<file path="src/rtl/alu_pin_responder.sv">
// ---------------------------------------------------------------------------
// alu_pin_responder
//   User-project-side responder for the dual 4-bit ALU pin protocol.
//   The operand/select bus on io_in[37:18] is synchronised to wb_clk_i and
//   filtered until it has been stable for STABLE_CYCLES cycles. Both ALU
//   results are then computed and presented on the pads with a valid flag.
//
// Ports
//   wb_clk_i       system clock
//   wb_rst_i       asynchronous active-high reset
//   io_in[37:18]   {sel1[1:0], sel0[1:0], B1, A1, B0, A0}; other bits ignored
//   io_out         [0]=valid [8:4]=R0 [13:9]=R1 [16:14]=count [17]=busy,
//                  all other bits 0
//   io_oeb         active-low enables: 0 on [0] and [17:4], 1 elsewhere
// ---------------------------------------------------------------------------
module alu_pin_responder #(
    parameter int STABLE_CYCLES = 4,
    parameter int CNT_W         = 3
) (
    input  logic        wb_clk_i,
    input  logic        wb_rst_i,
    input  logic [37:0] io_in,
    output logic [37:0] io_out,
    output logic [37:0] io_oeb
);

    typedef enum logic [1:0] {IDLE, SETTLE, COMPUTE, PRESENT} state_t;

    // Last stability count value before acceptance; the accepting edge is
    // the STABLE_CYCLES-th consecutive unchanged cycle.
    localparam logic [3:0] STAB_LAST = 4'(STABLE_CYCLES - 1);

    state_t             state_reg, state_next;
    logic [19:0]        sync_reg, s_reg, s_d_reg;
    logic [19:0]        cap_reg, cap_next;
    logic [3:0]         stab_reg, stab_next;
    logic [4:0]         r0_reg, r0_next, r1_reg, r1_next;
    logic [4:0]         out0_reg, out0_next, out1_reg, out1_next;
    logic [CNT_W-1:0]   cnt_reg, cnt_next;
    logic               valid_reg, valid_next, busy_reg, busy_next;
    logic [9:0]         alu_res;
    logic               unused_pins;

    assign unused_pins = ^io_in[17:0];

    function automatic logic [4:0] alu_op(input logic [3:0] a, input logic [3:0] b,
                                          input logic [1:0] sel);
        logic [4:0] r;
        case (sel)
            2'b00:   r = {1'b0, a} + {1'b0, b};
            2'b01:   r = {1'b0, a} - {1'b0, b};
            2'b10:   r = {1'b0, a & b};
            default: r = {1'b0, a | b};
        endcase
        return r;
    endfunction

    // Channel gi: A at [8gi+3:8gi], B at [8gi+7:8gi+4], sel at [16+2gi+1:16+2gi].
    generate
        for (genvar gi = 0; gi < 2; gi++) begin : g_alu
            assign alu_res[gi*5 +: 5] = alu_op(cap_reg[gi*8 +: 4],
                                               cap_reg[gi*8 + 4 +: 4],
                                               cap_reg[16 + gi*2 +: 2]);
        end
    endgenerate

    always_ff @(posedge wb_clk_i or posedge wb_rst_i) begin
        if (wb_rst_i) begin
            state_reg <= IDLE;
            sync_reg  <= '0;
            s_reg     <= '0;
            s_d_reg   <= '0;
            cap_reg   <= '0;
            stab_reg  <= '0;
            r0_reg    <= '0;
            r1_reg    <= '0;
            out0_reg  <= '0;
            out1_reg  <= '0;
            cnt_reg   <= '0;
            valid_reg <= 1'b0;
            busy_reg  <= 1'b0;
        end else begin
            state_reg <= state_next;
            sync_reg  <= io_in[37:18];
            s_reg     <= sync_reg;
            s_d_reg   <= s_reg;
            cap_reg   <= cap_next;
            stab_reg  <= stab_next;
            r0_reg    <= r0_next;
            r1_reg    <= r1_next;
            out0_reg  <= out0_next;
            out1_reg  <= out1_next;
            cnt_reg   <= cnt_next;
            valid_reg <= valid_next;
            busy_reg  <= busy_next;
        end
    end

    always_comb begin
        state_next = state_reg;
        cap_next   = cap_reg;
        stab_next  = stab_reg;
        r0_next    = r0_reg;
        r1_next    = r1_reg;
        out0_next  = out0_reg;
        out1_next  = out1_reg;
        cnt_next   = cnt_reg;
        valid_next = valid_reg;
        busy_next  = busy_reg;
        case (state_reg)
            IDLE: begin
                // Comparing against the captured operands (not the delayed
                // copy) means a change arriving during COMPUTE/PRESENT is
                // still picked up here, and repeats of the same value are not.
                if (s_reg != cap_reg) begin
                    state_next = SETTLE;
                    stab_next  = '0;
                    busy_next  = 1'b1;
                    valid_next = 1'b0;
                end
            end
            SETTLE: begin
                if (s_reg != s_d_reg) begin
                    stab_next = '0;
                end else if (stab_reg == STAB_LAST) begin
                    cap_next   = s_reg;
                    stab_next  = '0;
                    state_next = COMPUTE;
                end else begin
                    stab_next = stab_reg + 4'd1;
                end
            end
            COMPUTE: begin
                r0_next    = alu_res[4:0];
                r1_next    = alu_res[9:5];
                state_next = PRESENT;
            end
            PRESENT: begin
                out0_next  = r0_reg;
                out1_next  = r1_reg;
                cnt_next   = cnt_reg + 1'b1;
                valid_next = 1'b1;
                busy_next  = 1'b0;
                state_next = IDLE;
            end
            default: state_next = IDLE;
        endcase
    end

    assign io_out = {20'h0, busy_reg, cnt_reg, out1_reg, out0_reg, 3'b000, valid_reg};
    assign io_oeb = {20'hFFFFF, 14'h0000, 3'b111, 1'b0};

endmodule
</file>
<file path="config.mk">
export PLATFORM = asap7
export DESIGN_NAME = alu_pin_responder
export DESIGN_NICKNAME = d
export VERILOG_FILES = /design/src/rtl/alu_pin_responder.sv
export SDC_FILE = /design/constraint.sdc
export NUM_CORES = 1
export LEC_CHECK = 0
export ABC_AREA = 1
export BUFFER_PORTS_ARGS = -buffer_cell BUFx2_ASAP7_75t_R
export CELL_PAD_IN_SITES_DETAIL_PLACEMENT = 1
export CELL_PAD_IN_SITES_GLOBAL_PLACEMENT = 2
export CORE_MARGIN = 1
export CORE_UTILIZATION = 35
export CORNER = BC
export CTS_BUF_LIST = BUFx2_ASAP7_75t_R BUFx4_ASAP7_75t_R BUFx8_ASAP7_75t_R
export DETAILED_ROUTE_END_ITERATION = 7
export GPL_TIMING_DRIVEN = 1
export PLACE_DENSITY = 0.81
export SYNTH_ARGS = -nofsm -noshare
export SYNTH_HDL_FRONTEND = slang
export SYNTH_SLANG_ARGS = --single-unit
</file>
<file path="constraint.sdc">
# times in ps, capacitances in fF
create_clock -name wb_clk_i -period 710 [get_ports wb_clk_i]
set_input_delay 106.5 -clock wb_clk_i [delete_from_list [all_inputs] [get_ports wb_clk_i]]
set_output_delay 106.5 -clock wb_clk_i [all_outputs]
set_load 5 [all_outputs]
</file>
After elaboration in Yosys (flattened, before gate mapping)
Index checks and enable logic that the tools add are counted.

Add/subtract/negate cells: 6. Eq/ne operators: 13. Reductions and logical operators: 9. Bitwise operators: 5. Mux-type cells: 14.

Operators with widths (count): $ne 20x20->1 (2); $pmux 5 s3 (2); $mux 4 (3); $add 4x4->5 (2); $sub 4x4->5 (2); $and 4x4->4 (2); $eq 2x2->1 const B (4); $or 4x4->4 (2); $pmux 2 s4 (1); $pmux 4 s2 (1); $eq 2x1->1 const B (3); $logic_not 2->1 (3); $mux 2 (3); $ne 2x2->1 const B (3); $reduce_and 3->1 (2); $add 4x1->4 const B (1); $eq 4x2->1 const B (1); $pmux 1 s2 (2); $reduce_and 2->1 (2); $reduce_bool 2->1 (2); $add 3x1->3 const B (1); $mux 1 (2); $not 1->1 (1).

Output and inout bits: 76. Word-level logic and storage cells: 60. Input bits: 40. Bits in registers: 111.

Depth between registers and ports, before layout
Gate-level depths: netlist of the first run.

Word-level depth: 4. Gate-level depth with buffers: 11. Gate-level depth less buffers: 11.

Worst setup path after synthesis of the first run
Ideal clock, no wire load.

Kind: flip-flop to flip-flop. Start: register cap_reg[18]. End: register r1_reg[2]. Data required time: 695.3 ps. Setup time: 14.7 ps. Period minus slack after synthesis: 254.0 ps. Path buffers: 0. Data arrival time: 239.3 ps. Stages on the path, launching flop included: 11. Path slack: 456.0 ps. Cells stage by stage: DFFASRHQNx1 > INVx2 > NAND2x2 > NAND2x1 > XOR2x2 > FAx1 > INVx1 > FAx1 > INVx1 > AO221x1 > OA22x2.

Word-level cells in the longest chain between the ends: 2. Elaborated cells between the ends (all ways): 4. Classes of those cells: eq/ne (2); mux (1); reduce/logical (1).

RTL lines: from (decl) (line 35) `logic [19:0] cap_reg, cap_next;`; from (signal assigned) (line 87) `cap_reg <= cap_next;`; $eq 2x2->1 (tied with other cells) (line 49) `case (sel)`; $pmux 5 s3 * (line 49); to (signal assigned) (line 90) `r1_reg <= r1_next;`; to (decl) (line 37) `logic [4:0] r0_reg, r0_next, r1_reg, r1_next;`.

Mark *: on every way between the ends. The rest lies on a longest branch, timed or not. A chain may end at the register's enable or synchronous reset.

Worst setup path after layout of the first run
Start: register stab_reg[0]. End: register cap_reg[6].

Word-level cells in the longest chain between the ends: 2.

RTL lines: from (decl) (line 36) `logic [3:0] stab_reg, stab_next;`; from (signal assigned) (line 88) `stab_reg <= stab_next;`; $eq 4x2->1 (line 125) `end else if (stab_reg == STAB_LAST) begin`; $reduce_and 3->1 (no source line).

No other way between the ends.

==> results.cfg, run 1 <==
[hold_path]
hp-class = flop to flop
min_from = sync_reg[11]$_DFF_PP0_

[grt]
grt_pass1_wl_um = 2500
grt_max_degree = 64
grt_pass1_vias = 4947
grt_overflow = 0
grt_use_total_pct = 6.02

[critical_path]
crit_type = flop to flop
end_kind = flop
reg2reg_from = stab_reg[0]$_DFFE_PP0P_
critPathMaxFanout = 22
cp-start-kind = flop
required_ps = 749
cp-startpoint = stab_reg[0]$_DFFE_PP0P_
crit_arrival_ps = 334

[clock_network]
clockRootBuffer = BUFx4
hold_buffers = 0
cts_resized = 0
cts_made_buffers = 9
cts_sinks = 111
clk_latency_ps = 54
cts_tree = built
htree_num_levels = 3
clk_pin_slew_ps = 29
post-cts-setup-buffers = 0
clockBufferDepth = 2

[yosys]
ys.flop_type = DFFASRHQNx1
yosysWarningCount = 1
avgSynthCellArea_um2 = 0.153
ys_types = 40
synthArstFlopShare_pct = 100
yosys.area.top_type_share_pct = 46.4
synth_seq_area_share_pct = 46.4
netlist_instances = 594
syn_area_um2 = 90.6
ys_seq_elements = 111
synth_comb_area_leader = simple AND/OR/NAND/NOR gates
synth.area.top_cells = DFFASRHQNx1 (46%), BUFx2 (5.8%), OAI21x1 (4.9%), NAND2x1 (4.5%), INVx1 (4.4%)
synthAdderAreaFrac_pct = 1.48
synthXorXnorAreaFrac_pct = 7.32
yosys.area_share.simple_pct = 20.4
synth.largest_area_cell = DFFASRHQNx1
synth_compound_area_share_pct = 11.7

[drt]
drt-total-wl_um = 1530
drtIter0Drc = 74
topRoutingLayerUsed = M5
wl_m2_um = 635
drc_errors = 0
vias_per_cell = 5.76
drt-wirelength-per-cell_um = 1.78
m3_length_um = 712
dr.pass1.iters = 4
ant_nets = 0
dr_wl_m4_um = 122
vias = 4928

[layout]
finalInstanceArea_um2 = 101
fillers = 1532
layout_commonest_cell = TIEHIx1
multi_input_area_um2 = 37.1
drive_above_1_share_pct = 19.1
n_antenna_cell = 0
regArea_um2 = 42.1
final_cell_mix = TIEHIx1 (134), DFFASRHQNx1 (111), INVx1 (91)
area_delta_synth_final_pct = 11.2
fin_nets = 777

[pwr]
vdd_drop_max_mv = 2.43
p_clk_share_pct = 25.6
p_comb_share_pct = 31.3
p_seq_share_pct = 43.2
internal-power_mw = 0.316
powerDensity_mw_per_mm2 = 5340
leakage_nw = 45.0
sw_frac_of_total_pct = 41.2
p_sw_mw = 0.222

[timing]
slew_headroom_pct = 44.7
timing.clock.skew_ps = 5.91
finalSetupTns_ps = 0
hold_violations = 0
final_max_slew_viol_count = 0
finalCriticalPeriod_ps = 295
setup_viol = 0
fin_crit_sh_pct = 41.5
tightest_slew_ps = 177
rsz0062_at_grt = no
max_freq_mhz = 3390
whs_ps = 29.1

[place]
gp_congestion = 0.556
place_area_um2 = 97.8
io_buffer_count = 36
hpwl_um = 1190

[floorplan]
coreArea_um2 = 255
initial_utilization_pct = 35.5
dieHeight_um = 18.1
die_x_um = 18.1
die_area_um2 = 327
num_rows = 59
ioPinCount = 116

[outcome]
status = completed

[job]
cap_violations = 0
final cells by class:
type	instances	area share [%]
Clock buffer	9	0.912
Clock inverter	7	2.04
Inverter	104	4.73
Multi-Input combinational cell	296	36.8
Sequential cell	111	41.8
Tap cell	118	3.41
Tie cell	172	7.47
Timing Repair Buffer	39	2.87
path summary, 6_finish.rpt:
path / slack, ps / cells after the start / to
worst max-delay path: 415 / 7 / cap_reg[6]$_DFFE_PP0P_
worst min-delay path: 29 / 1 / s_reg[11]$_DFF_PP0_
worst max register to register: 415 / 7 / cap_reg[6]$_DFFE_PP0P_
worst min register to register: 29 / 1 / s_reg[11]$_DFF_PP0_
max in group asynchronous: 512 / 3 / out0_reg[3]$_DFFE_PP0P_
min in group asynchronous: 76 / 2 / sync_reg[13]$_DFF_PP0_
stage by stage:
step | worst slack [ps] | util (%) | power, mW | instances
2_1_floorplan | 399 | - | 0.392 | 764
3_3_place_gp | 423 | 38.3 | 0.407 | 840
3_5_place_dp | 422 | 38.3 | 0.408 | 840
4_1_cts | 417 | 39.4 | 0.545 | 856
5_1_grt | 407 | 39.4 | 0.560 | 856
6_report | 415 | 39.4 | 0.538 | 856
synthesized netlist by cell type (5+ instances only):
cell         number
AND2x2            6
AND3x1           10
AO21x1           16
AOI21x1           9
AOI22x1           9
BUFx2            72
DFFASRHQNx1     111
INVx1            92
INVx2            11
NAND2x1          47
NAND2x2          14
NAND3x1          20
NAND3x2           9
NOR2x1           39
OA21x2            8
OAI21x1          38
OAI22x1           5
XNOR2x1          14
XNOR2x2           7
XOR2x2           18
power groups by stage:
stage | Sequential [mW] | Combinational (mW) | Clock, mW
after global placement | 0.238 | 0.169 | 0
final | 0.232 | 0.168 | 0.137
after global routing | 0.234 | 0.178 | 0.148
after detailed placement | 0.238 | 0.170 | 0
after CTS | 0.233 | 0.170 | 0.142
after floorplan | 0.235 | 0.157 | 0
layer usage:
layer | global-route usage [%] | up-vias
M1 | - | 1828
M2 | 14.4 | 2840
M3 | 11.3 | 207
M4 | 2.28 | 53
M5 | 1.74 | 0
M6 | 0 | 0
M7 | 0 | -
cells by family after synthesis:
kind of cell,after synthesis
AO/OA/AOI/OAI,92
XOR/XNOR,40
adder cells (fa/ha/maj),8
buffers and inverters,185
flip-flops,111
other,2
AND/OR/NAND/NOR,156
critical path, stage by stage (launching register included):
cell and delay (ps):
DFFASRHQNx1 61, NOR2x1 20, AND3x1 15, BUFx3 40, INVx1 60, BUFx3 38, OAI21x1 15, NAND2x2 14
(Power assumes the default switching activity.)
==> run 2, diff against run 1 <==
--- a/config.mk
+++ b/config.mk
@@ -15,7 +15,7 @@
 export CTS_BUF_LIST = BUFx2_ASAP7_75t_R BUFx4_ASAP7_75t_R BUFx8_ASAP7_75t_R
 export DETAILED_ROUTE_END_ITERATION = 7
 export GPL_TIMING_DRIVEN = 1
-export PLACE_DENSITY = 0.81
+export PLACE_DENSITY = 0.84
 export SYNTH_ARGS = -nofsm -noshare
 export SYNTH_HDL_FRONTEND = slang
 export SYNTH_SLANG_ARGS = --single-unit
==> constraint.sdc (replaced) <==
# times in ps, capacitances in fF
create_clock -name wb_clk_i -period 237 [get_ports wb_clk_i]
set_input_delay 35.55 -clock wb_clk_i [delete_from_list [all_inputs] [get_ports wb_clk_i]]
set_output_delay 35.55 -clock wb_clk_i [all_outputs]
set_load 5 [all_outputs]
==> results.cfg, run 2 (synthesis gave the netlist of run 1 again) <==
[grt]
grt_use_total_pct = 6.41
grt_overflow = 0
grt_pass1_vias = 5252
m4_usage_pct = 2.32
top_usage_layer = M2
grt_pass1_wl_um = 2660
global_route.usage.m3_pct = 12.6
grtUsagem2_pct = 15.0
grt_max_degree = 32

[critical_path]
crit_arrival_ps = 275
cp_top_family = adder cells
slowest_delay_ps = 54
endpoint = r0_reg[2]$_DFFE_PP0P_
crit_type = flop to flop
end_kind = flop
crit_chain = INVx4 -> NAND2x2 -> NAND2x1 -> XOR2x2 -> FAx1 -> INVx1 -> FAx1 -> OA211x2 -> AOI22x1
crit_path_frequent_cell = FAx1
crit_cells = 9
crit_slowest_cell = DFFASRHQNx1
reg2regPathDepth = 9
reg2reg_from = cap_reg[16]$_DFFE_PP0P_
critPathMaxFanout = 3
timing.rr.end = r0_reg[2]$_DFFE_PP0P_
crit_buf_inv = 2
cp-start-kind = flop
required_ps = 275
cp-startpoint = cap_reg[16]$_DFFE_PP0P_
r2r_slack_ps = 0.3

[drt]
drc_errors = 0
drt-wirelength-per-cell_um = 1.75
ant_nets = 0
drtIter0Drc = 83
vias = 5332
vias_per_cell = 5.65
dr.pass1.iters = 3
drt-total-wl_um = 1650

[timing]
hold_violations = 0
fin_crit_sh_pct = 99.9
rsz0062_at_grt = yes
tightest_slew_ps = 101
finalCriticalPeriod_ps = 237
max_freq_mhz = 4230
final_max_slew_viol_count = 0
slew_headroom_pct = 68.4
setup_viol = 0
timing.clock.skew_ps = 6.87
timing.final.ws_setup_ps = 0.326

[floorplan]
die_x_um = 18.1
dieHeight_um = 18.1
num_rows = 59
initial_utilization_pct = 35.5
die_area_um2 = 327
coreArea_um2 = 255
ioPinCount = 116

[clock_network]
clk_pin_slew_ps = 32
cts_sinks = 111
cts_resized = 0
cts_tree = built
clockRootBuffer = BUFx4
clockBufferDepth = 2
clk_latency_ps = 56
cts_made_buffers = 9
htree_num_levels = 3

[layout]
fin_nets = 865
finalInstanceArea_um2 = 108
post-route-util_pct = 42.3
drive_above_1_share_pct = 27.8
layout_commonest_cell = TIEHIx1
stdcell_count = 944
area_delta_synth_final_pct = 19.2
final_cell_mix = TIEHIx1 (134), DFFASRHQNx1 (111), BUFx2 (97)
n_antenna_cell = 0

[pwr]
vdd_drop_max_mv = 7.07
p_total_mw = 1.66
leakage_nw = 51.5
powerDensity_mw_per_mm2 = 15400

[place]
place_area_um2 = 101
dp.cells = 867
dp_slack_ps = 7.22
io_buffer_count = 36
gp_congestion = 0.545
hpwl_um = 1250

[job]
cap_violations = 0

[hold_path]
hp-class = input pin to async pin

[outcome]
status = completed
-- run 2: changes by cell type in the layout (fill, tap and decap cells not counted), moves of 2 or more --
cell and change:
BUFx2 +61, BUFx3 +22, BUFx6f +5, CKINVDCx5p33 -2
CKINVDCx6p67 +2
-- run 2: area by class of cell --
type | count | area (um2)
inverters | 104 | 4.77
clock inverters | 7 | 2.20
well taps | 118 | 3.44
clock buffers | 9 | 0.919
repair buffers | 127 | 9.99
multi-input cells | 296 | 37.1
tie cells | 172 | 7.52
flip-flops and latches | 111 | 42.1
fillers | 1580 | 147
-- run 2: report_power, final --
group	leakage (nW)	internal, mW	switching (mW)	total (mW)
Clock	1.61	0.135	0.298	0.434
Combinational	37.4	0.205	0.329	0.534
Sequential	12.5	0.636	0.0602	0.697
Total	51.5	0.976	0.688	1.66
-- run 2: routing by layer --
metal | wire (um) | vias up | part of all wire [%]
M4 | 135 | 51 | 8.2
M3 | 814 | 230 | 49
M5 | 48 | 0 | 2.9
M7 | 0 | - | 0
M6 | 0 | 0 | 0
M2 | 653 | 3047 | 40
M1 | - | 2004 | -
-- run 2: what timing repair did --
item | 4_1_cts | 5_1_grt
setup endpoints to repair | 0 | 2
setup buffers | 0 | 0
hold endpoints to repair | 33 | 3
hold buffers | 58 | 3
-- run 2: worst register-to-register path, delay by kind of cell (launching register included) --
kind	cells	stage delay, ps
buf+inv	2	29
xor+xnor	1	22
simple gates	2	20
compound gates	2	36
fa+ha+maj	2	60
flops	1	54
-- run 2: worst min-delay path by stage --
stage	slack, ps	cells after the start	endpoint	start
2_1_floorplan	26	0	sync_reg[0]$_DFF_PP0_	io_in[18]
3_3_place_gp	31	1	s_reg[9]$_DFF_PP0_	sync_reg[9]$_DFF_PP0_
3_5_place_dp	31	1	s_reg[2]$_DFF_PP0_	sync_reg[2]$_DFF_PP0_
4_1_cts	0.1	3	sync_reg[3]$_DFF_PP0_	io_in[21]
5_1_grt	8	4	sync_reg[11]$_DFF_PP0_	io_in[29]
6_report	8	3	s_reg[13]$_DFF_PP0_	wb_rst_i
-- run 2: per-stage QoR --
| stage | hold WS (ps) | setup TNS, ps |
|---|---|---|
| 2_1_floorplan | 25.6 | -14.9 |
| 3_3_place_gp | 30.9 | 0 |
| 3_5_place_dp | 31.2 | 0 |
| 4_1_cts | 0.102 | 0 |
| 5_1_grt | 7.60 | -8.88 |
| 6_report | 8.40 | 0 |
==> run 3, diff against run 2 <==
--- a/config.mk
+++ b/config.mk
@@ -15,6 +15,7 @@
 export CTS_BUF_LIST = BUFx2_ASAP7_75t_R BUFx4_ASAP7_75t_R BUFx8_ASAP7_75t_R
 export DETAILED_ROUTE_END_ITERATION = 7
 export GPL_TIMING_DRIVEN = 1
+export HOLD_SLACK_MARGIN = 12.0
 export PLACE_DENSITY = 0.84
 export SYNTH_ARGS = -nofsm -noshare
 export SYNTH_HDL_FRONTEND = slang
==> results.cfg, run 3 (synthesis gave the netlist of run 1 again) <==
[drt]
drt-wirelength-per-cell_um = 1.79
dr.pass1.iters = 4
ant_nets = 0
vias_per_cell = 5.70
drt-total-wl_um = 1720
drc_errors = 0
vias = 5486
drtIter0Drc = 90

[layout]
layout_commonest_cell = TIEHIx1
area_delta_synth_final_pct = 20.8
fillers = 1594
drive_above_1_share_pct = 29.5
finalInstanceArea_um2 = 109
fin_nets = 884
final_cell_mix = TIEHIx1 (134), BUFx2 (116), DFFASRHQNx1 (111)
n_antenna_cell = 0
post-route-util_pct = 42.8

[critical_path]
slowest_delay_ps = 54
cp_top_family = adder cells
crit_type = flop to flop
crit_slowest_cell = DFFASRHQNx1
critPathMaxFanout = 3
end_kind = flop
crit_chain = INVx4 -> NAND2x2 -> NAND2x1 -> XOR2x2 -> FAx1 -> INVx1 -> FAx1 -> OA211x2 -> AOI22x1
crit_buf_inv = 2
required_ps = 275
crit_path_frequent_cell = FAx1
cp-start-kind = flop
crit_arrival_ps = 275

[place]
gp_congestion = 0.545
hpwl_um = 1250
place_area_um2 = 101
dp_slack_ps = 7.22
io_buffer_count = 36

[job]
cap_violations = 0

[floorplan]
initial_utilization_pct = 35.5
dieHeight_um = 18.1
die_x_um = 18.1
num_rows = 59
die_area_um2 = 327
ioPinCount = 116
coreArea_um2 = 255

[timing]
slew_headroom_pct = 68.5
tightest_slew_ps = 101
setup_viol = 0
timing.final.ws_setup_ps = 0.174
max_freq_mhz = 4220
fin_crit_sh_pct = 99.9
rsz0062_at_grt = yes
hold_violations = 0
final_max_slew_viol_count = 0
finalCriticalPeriod_ps = 237
timing.clock.skew_ps = 6.90

[outcome]
status = completed

[pwr]
powerDensity_mw_per_mm2 = 15300
vdd_drop_max_mv = 6.83
leakage_nw = 52.4

[clock_network]
clk_pin_slew_ps = 28
clockRootBuffer = BUFx4
clk_latency_ps = 56
htree_num_levels = 3
cts_tree = built
cts_resized = 0
cts_sinks = 111
cts_made_buffers = 9
post-cts-setup-buffers = 0
clockBufferDepth = 2

[grt]
grt_pass1_wl_um = 2760
grtUsagem2_pct = 15.5
grt_overflow = 0
grt_max_degree = 32
top_usage_layer = M2
grt_pass1_vias = 5340
m4_usage_pct = 2.40
global_route.usage.m3_pct = 13.3
grt_use_total_pct = 6.68

[hold_path]
hp-class = input pin to flop
-- run 3: per-layer routing --
layer / wire, um / part of all wire, %
M7: 0 / 0
M6: 0 / 0
M5: 50 / 2.9
M4: 142 / 8.2
M3: 853 / 49
M2: 678 / 39
-- run 3: power breakdown --
| part | switching (mW) | total, mW | internal, mW |
|---|---|---|---|
| Clock | 0.301 | 0.436 | 0.135 |
| Combinational | 0.332 | 0.542 | 0.210 |
| Sequential | 0.0604 | 0.697 | 0.636 |
-- run 3: timing repair --
action                                  in CTS  in global routing
endpoints found under the setup margin       0                  2
endpoints found under the hold margin       46                  0
hold buffers                                80                  0
-- run 3: worst reg2reg max path, stage by stage, from the launching register on --
cell	delay [ps]
DFFASRHQNx1	54
INVx4	10
NAND2x2	10
NAND2x1	11
XOR2x2	22
FAx1	20
INVx1	19
FAx1	40
OA211x2	26
AOI22x1	11
-- run 3: path summary, 6_finish.rpt --
path / from / end / slack [ps] / cells after the start
hold / removal: io_in[20] / sync_reg[2]$_DFF_PP0_ / 15 / 4
setup reg to reg: cap_reg[16]$_DFFE_PP0P_ / r0_reg[2]$_DFFE_PP0P_ / 0.2 / 9
max in group asynchronous: wb_rst_i / s_d_reg[2]$_DFF_PP0_ / 145 / 5
hold reg to reg: sync_reg[18]$_DFF_PP0_ / s_reg[18]$_DFF_PP0_ / 30 / 1
setup / recovery: cap_reg[16]$_DFFE_PP0P_ / r0_reg[2]$_DFFE_PP0P_ / 0.2 / 9
min in group asynchronous: wb_rst_i / s_reg[13]$_DFF_PP0_ / 20 / 4
-- run 3: layout make-up --
class	instances	area [um2]	area share (%)
multi-input cells	296	37.1	33.9
well taps	118	3.44	3.14
clock inverters	7	2.20	2.01
flip-flops and latches	111	42.1	38.4
inverters	104	4.77	4.36
clock buffers	9	0.919	0.839
repair buffers	146	11.4	10.4
tie cells	172	7.52	6.87
-- run 3: through the flow --
| stage | hold slack, ps | setup TNS [ps] | instances | power, mW |
|---|---|---|---|---|
| 3_5_place_dp | 31.2 | 0 | 867 | 1.23 |
| 4_1_cts | 12.3 | 0 | 963 | 1.68 |
| 2_1_floorplan | 25.6 | -14.9 | 764 | 1.17 |
| 5_1_grt | 12.0 | -8.88 | 963 | 1.74 |
| 6_report | 15.1 | 0 | 963 | 1.68 |
| 3_3_place_gp | 30.9 | 0 | 867 | 1.22 |
